[src/rtl/pixmux_pkg.sv]
// rtl/pixmux_pkg.sv - shared types and default constants for the pixel stream arbiter
// Contents: arbiter state enum, drop counter width, default frame size and lock timeout.

package pixmux_pkg;

    typedef enum logic {
        IDLE = 1'b0,
        LOCK = 1'b1
    } state_e;

    localparam int DROP_W          = 16;
    localparam int FRAME_PIX_DEF   = 291600;  // 540 x 540
    localparam int TIMEOUT_CYC_DEF = 1024;

endpackage

[src/rtl/pixmux_prio_enc.sv]
// rtl/pixmux_prio_enc.sv - lowest-index-wins priority encoder
// Ports:
//   req_i   [N-1:0]      request vector
//   idx_o   [IDX_W-1:0]  index of the lowest set request (0 when none)
//   valid_o              at least one request is set

module pixmux_prio_enc #(
    parameter int N     = 2,
    parameter int IDX_W = $clog2(N)
) (
    input  logic [N-1:0]     req_i,
    output logic [IDX_W-1:0] idx_o,
    output logic             valid_o
);

    // Scan from the top down so the lowest set index is the last one written.
    always_comb begin
        idx_o   = '0;
        valid_o = 1'b0;
        for (int i = N - 1; i >= 0; i--) begin
            if (req_i[i]) begin
                idx_o   = IDX_W'(i);
                valid_o = 1'b1;
            end
        end
    end

endmodule

[src/rtl/pixel_stream_arbiter.sv]
// rtl/pixel_stream_arbiter.sv - frame-locked arbiter forwarding one of NUM_CH pixel streams
// Optional feature macro: PIXMUX_TIMEOUT_EN (release the lock after TIMEOUT_CYC silent owner cycles).
// Ports:
//   clk, rst           clock, asynchronous active-high reset
//   ch_pixel_i         channel k pixel at [k*PIX_W +: PIX_W]
//   ch_pixel_en_i      per-channel pixel valid
//   clear_i            clears collision flag and drop counter
//   pixel_o/pixel_en_o forwarded pixel and valid (one cycle after input)
//   owner_o            locked channel index (holds last owner while idle)
//   busy_o             a channel holds the lock
//   frame_done_o       pulses with the last pixel of a frame
//   collision_o        sticky: a non-owner channel asserted enable
//   drop_cnt_o         saturating count of dropped non-owner pixels

module pixel_stream_arbiter
    import pixmux_pkg::*;
#(
    parameter int NUM_CH      = 2,
    parameter int PIX_W       = 8,
    parameter int FRAME_PIX   = FRAME_PIX_DEF,
    parameter int TIMEOUT_CYC = TIMEOUT_CYC_DEF
) (
    input  logic                      clk,
    input  logic                      rst,
    input  logic [NUM_CH*PIX_W-1:0]   ch_pixel_i,
    input  logic [NUM_CH-1:0]         ch_pixel_en_i,
    input  logic                      clear_i,
    output logic [PIX_W-1:0]          pixel_o,
    output logic                      pixel_en_o,
    output logic [$clog2(NUM_CH)-1:0] owner_o,
    output logic                      busy_o,
    output logic                      frame_done_o,
    output logic                      collision_o,
    output logic [DROP_W-1:0]         drop_cnt_o
);

    localparam int IDX_W = $clog2(NUM_CH);
    localparam int CNT_W = (FRAME_PIX > 1) ? $clog2(FRAME_PIX) : 1;
    localparam int POP_W = $clog2(NUM_CH + 1);

    if (NUM_CH < 2 || NUM_CH > 8 || FRAME_PIX < 1 || TIMEOUT_CYC < 1) begin : g_param_check
        $error("pixel_stream_arbiter: parameter out of range");
    end

    state_e             state_q, state_d;
    logic [PIX_W-1:0]   pixel_q, pixel_d;
    logic               pixel_en_q, pixel_en_d;
    logic [IDX_W-1:0]   owner_q, owner_d;
    logic               frame_done_q, frame_done_d;
    logic               collision_q, collision_d;
    logic [DROP_W-1:0]  drop_cnt_q, drop_cnt_d;
    logic [CNT_W-1:0]   cnt_q, cnt_d;

    logic [IDX_W-1:0]   claim_idx;
    logic               claim_valid;
    logic [IDX_W-1:0]   owner_sel;
    logic [NUM_CH-1:0]  drop_mask;
    logic [POP_W-1:0]   n_drops;
    logic [DROP_W:0]    drop_sum;
    logic               owner_en;
    logic               fwd;
    logic               frame_last;
    logic               timeout_hit;
    logic [PIX_W-1:0]   fwd_pix;

    pixmux_prio_enc #(
        .N     (NUM_CH),
        .IDX_W (IDX_W)
    ) u_prio_enc (
        .req_i   (ch_pixel_en_i),
        .idx_o   (claim_idx),
        .valid_o (claim_valid)
    );

    // The channel whose pixel may be forwarded this cycle: the claimant in
    // IDLE, the lock holder in LOCK. Everyone else who is enabled is a drop.
    assign owner_sel  = (state_q == IDLE) ? claim_idx : owner_q;
    assign owner_en   = ch_pixel_en_i[owner_q];
    assign fwd        = (state_q == IDLE) ? claim_valid : owner_en;
    assign fwd_pix    = ch_pixel_i[owner_sel*PIX_W +: PIX_W];
    assign drop_mask  = ch_pixel_en_i & ~(NUM_CH'(1) << owner_sel);
    // A claim is pixel 0, so it only ends a frame when frames are one pixel long.
    assign frame_last = (state_q == IDLE) ? (FRAME_PIX == 1)
                                          : (cnt_q == CNT_W'(FRAME_PIX - 1));

    always_comb begin
        n_drops = '0;
        for (int i = 0; i < NUM_CH; i++) begin
            n_drops = n_drops + POP_W'(drop_mask[i]);
        end
    end

    assign drop_sum = {1'b0, drop_cnt_q} + (DROP_W + 1)'(n_drops);

`ifdef PIXMUX_TIMEOUT_EN
    localparam int TO_W = (TIMEOUT_CYC > 1) ? $clog2(TIMEOUT_CYC) : 1;

    logic [TO_W-1:0] idle_cnt_q, idle_cnt_d;

    assign timeout_hit = (state_q == LOCK) && !owner_en &&
                         (idle_cnt_q == TO_W'(TIMEOUT_CYC - 1));

    // Counts consecutive silent owner cycles; any owner pixel restarts it.
    always_comb begin
        idle_cnt_d = '0;
        if (state_q == LOCK && !owner_en && !timeout_hit) begin
            idle_cnt_d = idle_cnt_q + TO_W'(1);
        end
    end

    always_ff @(posedge clk or posedge rst) begin
        if (rst) begin
            idle_cnt_q <= '0;
        end else begin
            idle_cnt_q <= idle_cnt_d;
        end
    end
`else
    assign timeout_hit = 1'b0;
`endif

    // State register
    always_ff @(posedge clk or posedge rst) begin
        if (rst) begin
            state_q      <= IDLE;
            pixel_q      <= '0;
            pixel_en_q   <= 1'b0;
            owner_q      <= '0;
            frame_done_q <= 1'b0;
            collision_q  <= 1'b0;
            drop_cnt_q   <= '0;
            cnt_q        <= '0;
        end else begin
            state_q      <= state_d;
            pixel_q      <= pixel_d;
            pixel_en_q   <= pixel_en_d;
            owner_q      <= owner_d;
            frame_done_q <= frame_done_d;
            collision_q  <= collision_d;
            drop_cnt_q   <= drop_cnt_d;
            cnt_q        <= cnt_d;
        end
    end

    // Next-state logic. The frame-end cycle is spent in LOCK, so a new claim
    // is only looked at on the following cycle.
    always_comb begin
        state_d = state_q;
        case (state_q)
            IDLE: begin
                if (claim_valid && !frame_last) begin
                    state_d = LOCK;
                end
            end
            LOCK: begin
                if ((owner_en && frame_last) || timeout_hit) begin
                    state_d = IDLE;
                end
            end
            default: state_d = IDLE;
        endcase
    end

    // Output / datapath logic
    always_comb begin
        pixel_d      = pixel_q;
        pixel_en_d   = fwd;
        frame_done_d = fwd && frame_last;
        owner_d      = (state_q == IDLE && claim_valid) ? claim_idx : owner_q;
        cnt_d        = cnt_q;

        if (fwd) begin
            pixel_d = fwd_pix;
            cnt_d   = frame_last ? '0 : cnt_q + CNT_W'(1);
        end else if (timeout_hit) begin
            cnt_d   = '0;
        end

        // clear_i wins over any drop seen in the same cycle.
        if (clear_i) begin
            collision_d = 1'b0;
            drop_cnt_d  = '0;
        end else begin
            collision_d = collision_q || (n_drops != '0);
            drop_cnt_d  = drop_sum[DROP_W] ? {DROP_W{1'b1}} : drop_sum[DROP_W-1:0];
        end
    end

    assign pixel_o      = pixel_q;
    assign pixel_en_o   = pixel_en_q;
    assign owner_o      = owner_q;
    assign busy_o       = (state_q == LOCK);
    assign frame_done_o = frame_done_q;
    assign collision_o  = collision_q;
    assign drop_cnt_o   = drop_cnt_q;

endmodule

[config.mk]
export PLATFORM = ihp-sg13g2
export DESIGN_NAME = pixel_stream_arbiter
export DESIGN_NICKNAME = d
export VERILOG_FILES = /design/src/rtl/pixmux_pkg.sv /design/src/rtl/pixmux_prio_enc.sv /design/src/rtl/pixel_stream_arbiter.sv
export SDC_FILE = /design/constraint.sdc
export NUM_CORES = 1
export LEC_CHECK = 0
export ABC_AREA = 1
export ABC_CLOCK_PERIOD_IN_PS = 2200
export BUFFER_PORTS_ARGS = -buffer_cell sg13g2_buf_2
export CAP_MARGIN = 20
export CORE_MARGIN = 17
export CORE_UTILIZATION = 50
export DETAILED_ROUTE_END_ITERATION = 10
export PLACE_DENSITY = 0.87
export RECOVER_POWER = 100
export REMOVE_ABC_BUFFERS = 1
export SLEW_MARGIN = 20
export SYNTH_ARGS = -nofsm -noshare
export SYNTH_HDL_FRONTEND = slang
export SYNTH_SLANG_ARGS = --single-unit
[constraint.sdc]
create_clock -name clk -period 2.2 [get_ports clk]
set_input_delay 0.33 -clock clk [delete_from_list [all_inputs] [get_ports clk]]
set_output_delay 0.33 -clock clk [all_outputs]
set_load 0.01 [all_outputs]
* Word level (Yosys, flattened, before mapping)
Index checks and enable logic that the tools add are counted.
Word-level totals: output and inout port bits 29, bits of input ports 21, flip-flop bits (word level) 48, logic and storage cells 41
Operators by class: bitwise logic cells 3, eq/ne operators 1, reductions and logical operators 7, multiplexer cells 16, order comparisons 1, shift operators 2, $add $sub $neg 3
Operator list (number):
- 19-bit 2-to-1 mux | 2
- 16-bit 2-to-1 mux | 2
- 19-bit by 1-bit adder with 19-bit output (second input constant) | 1
- 19-bit == test (second input constant) | 1
- 16-bit by 2-bit adder with 17-bit output | 1
- 16-bit by 5-bit variable part select with 8-bit output | 1
- 1-bit 2-to-1 mux | 11
- 1-bit logical AND | 4
- 1-bit by 1-bit adder with 2-bit output | 1
- 2-bit AND | 1
- 1-bit by 2-bit < comparator with 1-bit output (second input constant) | 1
- 2-bit NOT | 1
- 1-bit one-hot mux with 2 select lines | 1
- 2-bit nonzero test | 1
- 1-bit by 1-bit << shifter with 2-bit output (first input constant) | 1
- 1-bit zero test | 1
- 1-bit logical OR | 1
- 1-bit NOT | 1

* Logic depth before layout (Yosys ltp)
Gate-level depths: netlist of the first run.
word-level depth 10, mapped depth 14, depth with buffers taken out 14

* Cells and area by module
From an unflattened synthesis of the first run, not the netlist that was laid out.
Unflattened totals: cells, all modules 240, area, all modules 4129.6 µm²
By module, submodules not included:
- pixel_stream_arbiter | instances 1, cells an instance 236, area each 4089.7 µm²
- pixmux_prio_enc | instances 1, cells an instance 4, area each 39.9 µm²

* Worst setup path after synthesis of the first run
No wires, ideal clock.
kind input port to flip-flop, from input port ch_pixel_en_i[1], to register drop_cnt_q[10] (netlist: drop_cnt_o[10]), cell stages on the path 11, arrival 1890 ps, buffers on the path 1, required time 2072 ps, setup slack 181 ps, path through inv_1 -> nand2_2 -> nand3_1 -> nor3_2 -> nand4_1 -> nor3_2 -> nand4_1 -> nor3_2 -> nand4_1 -> buf_4 -> a21oi_2
On the way: cells in the longest elaborated chain, start to end 10
Ends and longest elaborated chain:
- start: declaration | RTL line pixel_stream_arbiter.sv:26 | input logic [NUM_CH-1:0] ch_pixel_en_i,
- 1-bit 2-to-1 mux (2 in series) | RTL line pixmux_prio_enc.sv:21 | if (req_i[i]) begin
- 1-bit 2-to-1 mux | RTL line pixel_stream_arbiter.sv:77 | assign owner_sel = (state_q == IDLE) ? claim_idx : owner_q;
- 1-bit by 1-bit << shifter with 2-bit output | RTL line pixel_stream_arbiter.sv:81 | assign drop_mask = ch_pixel_en_i & ~(NUM_CH'(1) << owner_sel);
- 2-bit NOT | RTL line pixel_stream_arbiter.sv:81
- 2-bit AND (*) | RTL line pixel_stream_arbiter.sv:81
- 1-bit by 1-bit adder with 2-bit output (*) | RTL line pixel_stream_arbiter.sv:89 | n_drops = n_drops + POP_W'(drop_mask[i]);
- 16-bit by 2-bit adder with 17-bit output (*) | RTL line pixel_stream_arbiter.sv:93 | assign drop_sum = {1'b0, drop_cnt_q} + (DROP_W + 1)'(n_drops);
- 16-bit 2-to-1 mux (*) | RTL line pixel_stream_arbiter.sv:185 | drop_cnt_d = drop_sum[DROP_W] ? {DROP_W{1'b1}} : drop_sum[DROP_W-1:0];
- 16-bit 2-to-1 mux (*) | RTL line pixel_stream_arbiter.sv:180 | if (clear_i) begin
- named net drop_cnt_d[10] | RTL line pixel_stream_arbiter.sv:51 | logic [DROP_W-1:0] drop_cnt_q, drop_cnt_d;
- end signal: assignment | RTL line pixel_stream_arbiter.sv:140 | drop_cnt_q <= drop_cnt_d;
- end: declaration | RTL line pixel_stream_arbiter.sv:51
Mark *: on every way through the listed nets, which the timed path passes. The rest lies on a longest branch. A chain may end at the register's enable or synchronous reset.

* Worst setup path in the final report of the first run
from register state_q (netlist: busy_o), to register drop_cnt_q[3] (netlist: drop_cnt_o[3])
On the way: cells in the longest elaborated chain, start to end 8
Ends and longest elaborated chain:
- start: declaration | RTL line pixel_stream_arbiter.sv:45 | state_e state_q, state_d;
- start signal: assignment | RTL line pixel_stream_arbiter.sv:134 | state_q <= state_d;
- 1-bit 2-to-1 mux | RTL line pixel_stream_arbiter.sv:77
- 1-bit by 1-bit << shifter with 2-bit output | RTL line pixel_stream_arbiter.sv:81
- 2-bit NOT | RTL line pixel_stream_arbiter.sv:81
- 2-bit AND | RTL line pixel_stream_arbiter.sv:81
- 1-bit by 1-bit adder with 2-bit output | RTL line pixel_stream_arbiter.sv:89
- 16-bit by 2-bit adder with 17-bit output | RTL line pixel_stream_arbiter.sv:93
- 16-bit 2-to-1 mux | RTL line pixel_stream_arbiter.sv:185
- 16-bit 2-to-1 mux | RTL line pixel_stream_arbiter.sv:180
- named net drop_cnt_d[3] | RTL line pixel_stream_arbiter.sv:51
The timed path passes the listed nets, and every way through them passes these cells.

==> results.cfg, run 1 <==
[synth]
synthCells = 251
synth-seq-cells = 48
synth-compound-area-share_pct = 11.3
ys_types = 22
ys_top_cells_by_count = dfrbpq_1, inv_1, nand2_1, o21ai_1, nor2_1
netlist_area_mm2 = 0.00419
yosysTopAreaCell = dfrbpq_1
ys_seq_area_share_pct = 56.1
synthSimpleGateAreaFrac_pct = 20.7
synth_comb_area_leader = simple AND/OR/NAND/NOR gates
ys_warn_count = 1
synthXorXnorAreaFrac_pct = 6.23
synth_top_area_share_pct = 56.1
muxShareOfSynthArea_pct = 0
avgSynthCellArea_um2 = 16.7
synthTopCellsByArea = dfrbpq_1, xnor2_1, o21ai_1, nand2_1, inv_1
yosys_most_used_dff = dfrbpq_1
yosysMostFrequentCell = dfrbpq_1

[sta]
max-slew-margin-rel_pct = 86.5
finalCritPeriodShare_pct = 88.3
max_freq_mhz = 515
finalSetupViolations = 0
min_period_ns = 1.94
worstMarginPinSlew_ns = 0.339
hold_viol = 0
skew_ns = 0.00809
timing.hold.ws_ns = 0.217
fin_setup_tns_ns = 0
drv_slew = 0
drv_fanout = 0
rsz0062_at_grt = no

[grt]
grt_max_degree = 9
grt_util_metal3_pct = 10.5
grtUsagemetal2_pct = 16.7
grt_overflow = 0
antenna_found_initial = 0
grt_pass1_vias = 1965
grt_usage_pct = 6.61
grt-busiest-layer = Metal2
grt_pass1_wl_um = 11600
grtUsagemetal4_pct = 0.0301

[route]
drt-total-wl_um = 7070
drtIter0Drc = 98
wl_per_cell_um = 21.9
drtPass1Iterations = 4
via_per_inst = 5.78
num_vias = 1867
drc = 0
ant_nets = 0

[pwr]
pwr_density_cell_mw_per_mm2 = 378
vdd_drop_max_v = 0.00293
p_leak_nw = 214
power.total_mw = 1.80

[clock_tree]
cts_buffer_depth = 2
clkSlewWorstSetupHoldPaths_ns = 0.05
clock-sinks = 48
cts_buffers = 9
clock_latency_ns = 0.23
tritoncts = done
ctsRootBufferMaster = buf_4
htreeDepth = 3
cts-resized-gates = 0
postCtsSetupRepairBufs = 0
cts_hold_buf = 0

[layout]
final_core_util_pct = 60.0
diodes = 0
stdcell_area_mm2 = 0.00476
layout.nets = 346
drive_gt1_share_pct = 11.5
layout-area-overhead-vs-synth_pct = 13.5

[die]
core-area_mm2 = 0.00793
die_h_um = 126
design.die.area_mm2 = 0.0158
taps = 0
initial_core_util_pct = 52.9
chipWidth_um = 126
io_pins = 50
core.rowCount = 23

[worst_setup_path]
slowest_delay_ns = 0.26
crit_fanout = 8
crit_type = flop to flop
path_cells = nand2_1, nand2_2, nand3_1, nor3_2, nand4_1, nor3_1, nand4_1, nor3_2, nand4_1, buf_1, a21oi_1
cp-start-kind = flop
critical_path.most_common_cell = nand4_1
crit_slowest_cell = nand4_1
worst_setup_path_end_kind = flop
required_ns = 2.30
worstPathArrival_ns = 2.04

[hold_path]
hp-class = input port to flop

[placement]
gp_congestion = 0.548
dp_hpwl_um = 5700
placed_area_mm2 = 0.00473
port_buffers = 49

[run]
cap_viol_max_count = 0

[outcome]
status = complete, no violations
==> cells by family (layout without fill, tap and decap cells) <==
logic type                Yosys count  in the layout
and+or+nand+nor                    99             99
DFF                                48             48
AOI/OAI and AO/OA                  45             45
buffers and inverters              41            113
xor gates and xnor gates           18             18
==> placed cells by master, fill, tap and decap left out <==
| cell type | instances |
|---|---|
| buf_2 | 20 |
| nor3_2 | 2 |
| a21oi_1 | 18 |
| a221oi_1 | 2 |
| buf_1 | 48 |
| a21oi_2 | 3 |
| nor3_1 | 10 |
| dfrbpq_1 | 48 |
| nand4_1 | 6 |
| nand2_2 | 3 |
| xor2_1 | 4 |
| o21ai_1 | 22 |
| inv_1 | 36 |
| and2_1 | 2 |
| nand2_1 | 28 |
| nor4_1 | 7 |
| nand2b_1 | 13 |
| nand3_1 | 8 |
| buf_4 | 9 |
| xnor2_1 | 14 |
| nor2b_1 | 1 |
| nor2_1 | 19 |
==> layer usage <==
metal   up-vias  routed length (µm)  share of wire (%)
Metal1     1009                   -                  -
Metal2      829                3790                 54
Metal3       29                3160                 45
Metal4        0                 122                1.7
Metal5        -                   0                  0
==> report_power, final <==
group / switching (mW) / internal, mW
sequential: 0.0451 / 1.28
combinational: 0.0839 / 0.0670
clock: 0.172 / 0.150
total: 0.301 / 1.50
==> per-stage QoR <==
| stage | setup WS, ns | cells |
|---|---|---|
| 5_1_grt | 0.0853 | 323 |
| 6_report | 0.257 | 323 |
| 4_1_cts | 0.252 | 323 |
| 3_3_place_gp | 0.262 | 314 |
| 2_1_floorplan | -0.175 | 246 |
| 3_5_place_dp | 0.146 | 314 |
==> state kept, by name (all words and copies together), names as in the netlist <==
signal,flops
owner_o,1
cnt_q,19
drop_cnt_o,16
busy_o,1
collision_o,1
frame_done_o,1
pixel_o,8
pixel_en_o,1
==> layout make-up <==
cell class	instances	area, µm²
clock buffers	9	131
fillers	453	3170
inverters	36	196
multi-input cells	162	1550
flip-flops and latches	48	2350
repair buffers	68	530
==> worst paths after layout <==
check,startpoint,end,slack [ns],cells past startpoint
worst max-delay path,busy_o,drop_cnt_o[3],0.26,11
worst min-delay path,clear_i,drop_cnt_o[10],0.22,2
worst max register to register,busy_o,drop_cnt_o[3],0.26,11
worst min register to register,pixel_o[7],pixel_o[7],0.29,2
max in group asynchronous,rst,cnt_q[11],1.21,4
min in group asynchronous,rst,drop_cnt_o[11],0.46,2
==> worst max-delay path: cells and delay by family (launching register included) <==
family                 cells  cell delay [ns]
flip-flops                 1             0.23
AO/OA/AOI/OAI              1             0.09
buffers and inverters      1             0.21
AND/OR/NAND/NOR            9             1.29
Note: power is estimated with default switching activity, not from simulation.
==> run 2, diff against run 1 <==
--- a/config.mk
+++ b/config.mk
@@ -9,6 +9,7 @@
 export ABC_CLOCK_PERIOD_IN_PS = 2200
 export BUFFER_PORTS_ARGS = -buffer_cell sg13g2_buf_2
 export CAP_MARGIN = 20
+export CORE_ASPECT_RATIO = 1.75
 export CORE_MARGIN = 17
 export CORE_UTILIZATION = 50
 export DETAILED_ROUTE_END_ITERATION = 10
==> run 2 against run 1 <==
Net effect:
- fmax rose by 1.2%
- clock skew fell by 0.0038 ns
- cell area rose by 1.1%
- via count rose by 1.5%
- total power barely moved
- sequential power barely moved
- combinational power barely moved
- first-iteration DRC count rose by 21%
- wire length rose by 5.4%
- largest cell class unchanged
- highest routed layer unchanged
==> results.cfg, run 2 (synthesis gave the netlist of run 1 again) <==
[layout]
layout_commonest_cell = buf_1
layout.nets = 348
largest_reg_flops = 19
diodes = 0
drive_gt1_share_pct = 13.2
final_cell_mix = buf_1, dfrbpq_1, inv_1
final_core_util_pct = 59.8
layout-area-overhead-vs-synth_pct = 14.7
stdcell_area_mm2 = 0.00481
regMostFlops = cnt_q

[placement]
dp_hpwl_um = 6160
gp_congestion = 0.522
port_buffers = 49
placed_area_mm2 = 0.00476
post-place-ws_ns = 0.170

[grt]
antenna_found_initial = 0
grt_usage_pct = 6.89
grt_pass1_wl_um = 12000
grt_pass1_vias = 1943
grt_max_degree = 9
grt_overflow = 0

[worst_setup_path]
crit_type = flop to flop
ff2ff_setup_slack_ns = 0.28
crit_slowest_cell = dfrbpq_1
worst_setup_path_end_kind = flop
required_ns = 2.29
slowest_delay_ns = 0.25
path_cells = nand2_2, nand2_1, nand3_1, nor3_2, nand4_1, nor3_2, nand4_1, nor3_2, nand4_1, buf_4, a21oi_1
crit_fanout = 8
worstPathArrival_ns = 2.01
cp-start-kind = flop

[sta]
drv_fanout = 0
hold_viol = 0
max_freq_mhz = 521
min_period_ns = 1.92
worstMarginPinSlew_ns = 0.292
finalSetupViolations = 0
drv_slew = 0
setup_ws_ns = 0.280
max-slew-margin-rel_pct = 88.4
rsz0062_at_grt = no
skew_ns = 0.00428
finalCritPeriodShare_pct = 87.3
fin_setup_tns_ns = 0
timing.hold.ws_ns = 0.240

[hold_path]
hp-class = input port to flop

[die]
core-area_mm2 = 0.00804
design.die.area_mm2 = 0.0160
io_pins = 50
chipWidth_um = 103
taps = 0
die_h_um = 155
core.rowCount = 31
initial_core_util_pct = 52.2

[run]
cap_viol_max_count = 0

[clock_tree]
clock_latency_ns = 0.22
cts_hold_buf = 0
clkSlewWorstSetupHoldPaths_ns = 0.04
tritoncts = done
cts-resized-gates = 0
clock-sinks = 48
ctsRootBufferMaster = buf_4
htreeDepth = 3
cts_buffer_depth = 2
postCtsSetupRepairBufs = 0
cts_buffers = 9

[route]
num_vias = 1895
wl_per_cell_um = 23.0
dr_wl_metal4_um = 341
metal3_length_um = 2590
drt-total-wl_um = 7460
drtIter0Drc = 119
wl_metal2_um = 4530
drc = 0
via_per_inst = 5.83
drtPass1Iterations = 4
ant_nets = 0

[pwr]
pwr_density_cell_mw_per_mm2 = 375
p_leak_nw = 219
vdd_drop_max_v = 0.00587

[outcome]
status = complete, no violations
==> run 2: path summary, 6_finish.rpt <==
check,start,to,cells past startpoint
max,busy_o,drop_cnt_o[4],11
min in group asynchronous,rst,cnt_q[9],2
max in group asynchronous,rst,drop_cnt_o[9],5
max reg2reg,busy_o,drop_cnt_o[4],11
min reg2reg,pixel_o[7],pixel_o[7],2
min,clear_i,drop_cnt_o[11],2
==> run 2: stage by stage <==
stage | std cells | power, mW
after global routing | 325 | 1.87
after global placement | 316 | 1.49
after floorplan | 246 | 1.43
final | 325 | 1.80
after detailed placement | 316 | 1.50
after CTS | 325 | 1.82
==> run 2: area by class of cell <==
| type | count | area [µm²] |
|---|---|---|
| multi-input cells | 162 | 1580 |
| flip-flops and latches | 48 | 2350 |
| fillers | 453 | 3230 |
| inverters | 36 | 196 |
| repair buffers | 70 | 552 |
| clock buffers | 9 | 131 |
==> run 2: worst max-delay path: cells and delay by family, from the launching register on <==
family / cells / cell delay [ns]
and+or+nand+nor: 9 / 1.29
AOI/OAI and AO/OA: 1 / 0.08
buffers and inverters: 1 / 0.18
DFF: 1 / 0.25
==> run 2: power breakdown <==
group,internal [mW],switching [mW],total (mW)
logic,0.0674,0.0845,0.152
registers,1.28,0.0452,1.33
clock network,0.150,0.172,0.322
total,1.50,0.301,1.80
==> run 2: routing by layer <==
| metal | up-vias | part of all wire [%] | track usage [%] |
|---|---|---|---|
| Metal2 | 819 | 61 | 20.6 |
| Metal4 | 0 | 4.6 | 0 |
| Metal1 | 1011 | - | - |
| Metal3 | 65 | 35 | 8.60 |
| Metal5 | - | 0 | 0 |
==> run 3, diff against run 2 <==
--- a/config.mk
+++ b/config.mk
@@ -16,7 +16,9 @@
 export PLACE_DENSITY = 0.87
 export RECOVER_POWER = 100
 export REMOVE_ABC_BUFFERS = 1
-export SLEW_MARGIN = 20
+export SETUP_SLACK_MARGIN = 0.3
+export SKIP_CTS_REPAIR_TIMING = 1
+export SLEW_MARGIN = 10
 export SYNTH_ARGS = -nofsm -noshare
 export SYNTH_HDL_FRONTEND = slang
 export SYNTH_SLANG_ARGS = --single-unit
==> run 3 against run 2 <==
Net effect:
- sequential cell count unchanged
- worst hold slack better by 0.0017 ns
- first-iteration DRC count grew 1.7%
- sequential power about the same
- total power hardly changed
- die area stayed put
- sequential share of layout area shrank 0.55 points
- via count up 1.6%
- non-clock buffer count up 11
- worst setup slack better by 0.028 ns
- core utilization is 0.68 points higher
- clock power hardly changed
==> results.cfg, run 3 (synthesis gave the netlist of run 1 again) <==
[worst_setup_path]
ff2ff_setup_slack_ns = 0.31
crit_fanout = 4
r2r_start = busy_o
worstPathArrival_ns = 1.98
required_ns = 2.29
crit_start = busy_o
crit_type = flop to flop
worst_setup_path_end_kind = flop
cp-start-kind = flop

[pwr]
swShare_pct = 16.7
vdd_drop_max_v = 0.00531
power.net_switching_uw = 301
p_leak_nw = 215
pwr-share-clk_pct = 17.8
pwr_density_cell_mw_per_mm2 = 371
combPwrFrac_pct = 8.5
power.total_mw = 1.80
p_int_mw = 1.50
seqPwrFrac_pct = 73.7

[placement]
placed_area_mm2 = 0.00476
gp_congestion = 0.522
port_buffers = 49
dp_hpwl_um = 6160
post-place-cells = 316

[layout]
largest_reg_flops = 19
stdcell_area_mm2 = 0.00487
final_cell_mix = buf_1, dfrbpq_1, inv_1
layout.nets = 359
regMostFlops = cnt_q
final_core_util_pct = 60.5
stdcell_count = 336
diodes = 0
seq_area_mm2 = 0.00235
drive_gt1_share_pct = 11.6
layout-area-overhead-vs-synth_pct = 16.0
layout_commonest_cell = buf_1
filler_cell_count = 453
multiInputGateArea_mm2 = 0.00155

[clock_tree]
clock_latency_ns = 0.22
clock-sinks = 48
tritoncts = done
cts_buffer_depth = 2
clkSlewWorstSetupHoldPaths_ns = 0.04
ctsRootBufferMaster = buf_4
htreeDepth = 3
cts_buffers = 9

[route]
num_vias = 1925
drtIter0Drc = 121
drt-total-wl_um = 7640
drtPass1Iterations = 4
metal3_length_um = 2660
via_per_inst = 5.73
wl_metal2_um = 4680
drc = 0
wl_per_cell_um = 22.7
ant_nets = 0
dr_wl_metal4_um = 287

[sta]
max_freq_mhz = 529
hold_viol = 0
min_period_ns = 1.89
drv_slew = 0
max-slew-margin-rel_pct = 88.4
drv_fanout = 0
worstMarginPinSlew_ns = 0.290
skew_ns = 0.00409
finalCritPeriodShare_pct = 86.0
rsz0062_at_grt = yes
finalSetupViolations = 0
timing.hold.ws_ns = 0.242

[grt]
grt_pass1_vias = 1943
antenna_found_initial = 0
grt_max_degree = 9
grt_pass1_wl_um = 12000
grt_overflow = 0
grt_usage_pct = 6.89

[die]
chipWidth_um = 103
io_pins = 50
core-area_mm2 = 0.00804
core.rowCount = 31
die_h_um = 155
taps = 0
design.die.area_mm2 = 0.0160
initial_core_util_pct = 52.2

[outcome]
status = complete, no violations

[run]
cap_viol_max_count = 0

[hold_path]
hp-class = input port to flop
worstHoldStart = clear_i
## run 3: power groups by stage
stage          Sequential [mW]  Clock, mW  Combinational, mW
5_1_grt                   1.33      0.365              0.174
3_5_place_dp              1.34          0              0.155
6_report                  1.33      0.321              0.154
3_3_place_gp              1.34          0              0.150
4_1_cts                   1.33      0.332              0.157
2_1_floorplan             1.33          0             0.0960
## run 3: per-stage QoR
step,setup TNS (ns),worst slack (ns)
2_1_floorplan,-2.25,-0.175
3_3_place_gp,0,0.246
3_5_place_dp,0,0.170
4_1_cts,0,0.266
5_1_grt,0,0.162
6_report,0,0.309
## run 3: area by class of cell
cell class,instances,area share (%)
clock buffer,9,2.68
inverter,36,4.06
multi-input combinational,162,32.0
sequential,48,48.3
timing repair buffer,81,13.0
## run 3: critical path, stage by stage (launching register included)
cell	delay [ns]
dfrbpq_1	0.22
nand2_1	0.09
nand2_1	0.06
nand3_1	0.15
nor3_2	0.17
nand4_1	0.17
nor3_1	0.16
nand4_1	0.13
buf_1	0.11
nor3_2	0.10
nand4_1	0.16
buf_1	0.16
a21oi_1	0.09
## run 3: worst paths after layout
check | to | depth (start not counted)
min reg2reg | pixel_o[0] | 2
max | drop_cnt_o[2] | 12
min | drop_cnt_o[11] | 2
min in group asynchronous | cnt_q[9] | 2
max in group asynchronous | drop_cnt_o[9] | 5
max reg2reg | drop_cnt_o[2] | 12
## run 3: layer usage
layer   track usage (%)  part of all wire, %
Metal5                0                0.052
Metal4                0                  3.8
Metal3             8.60                   35
Metal2             20.6                   61
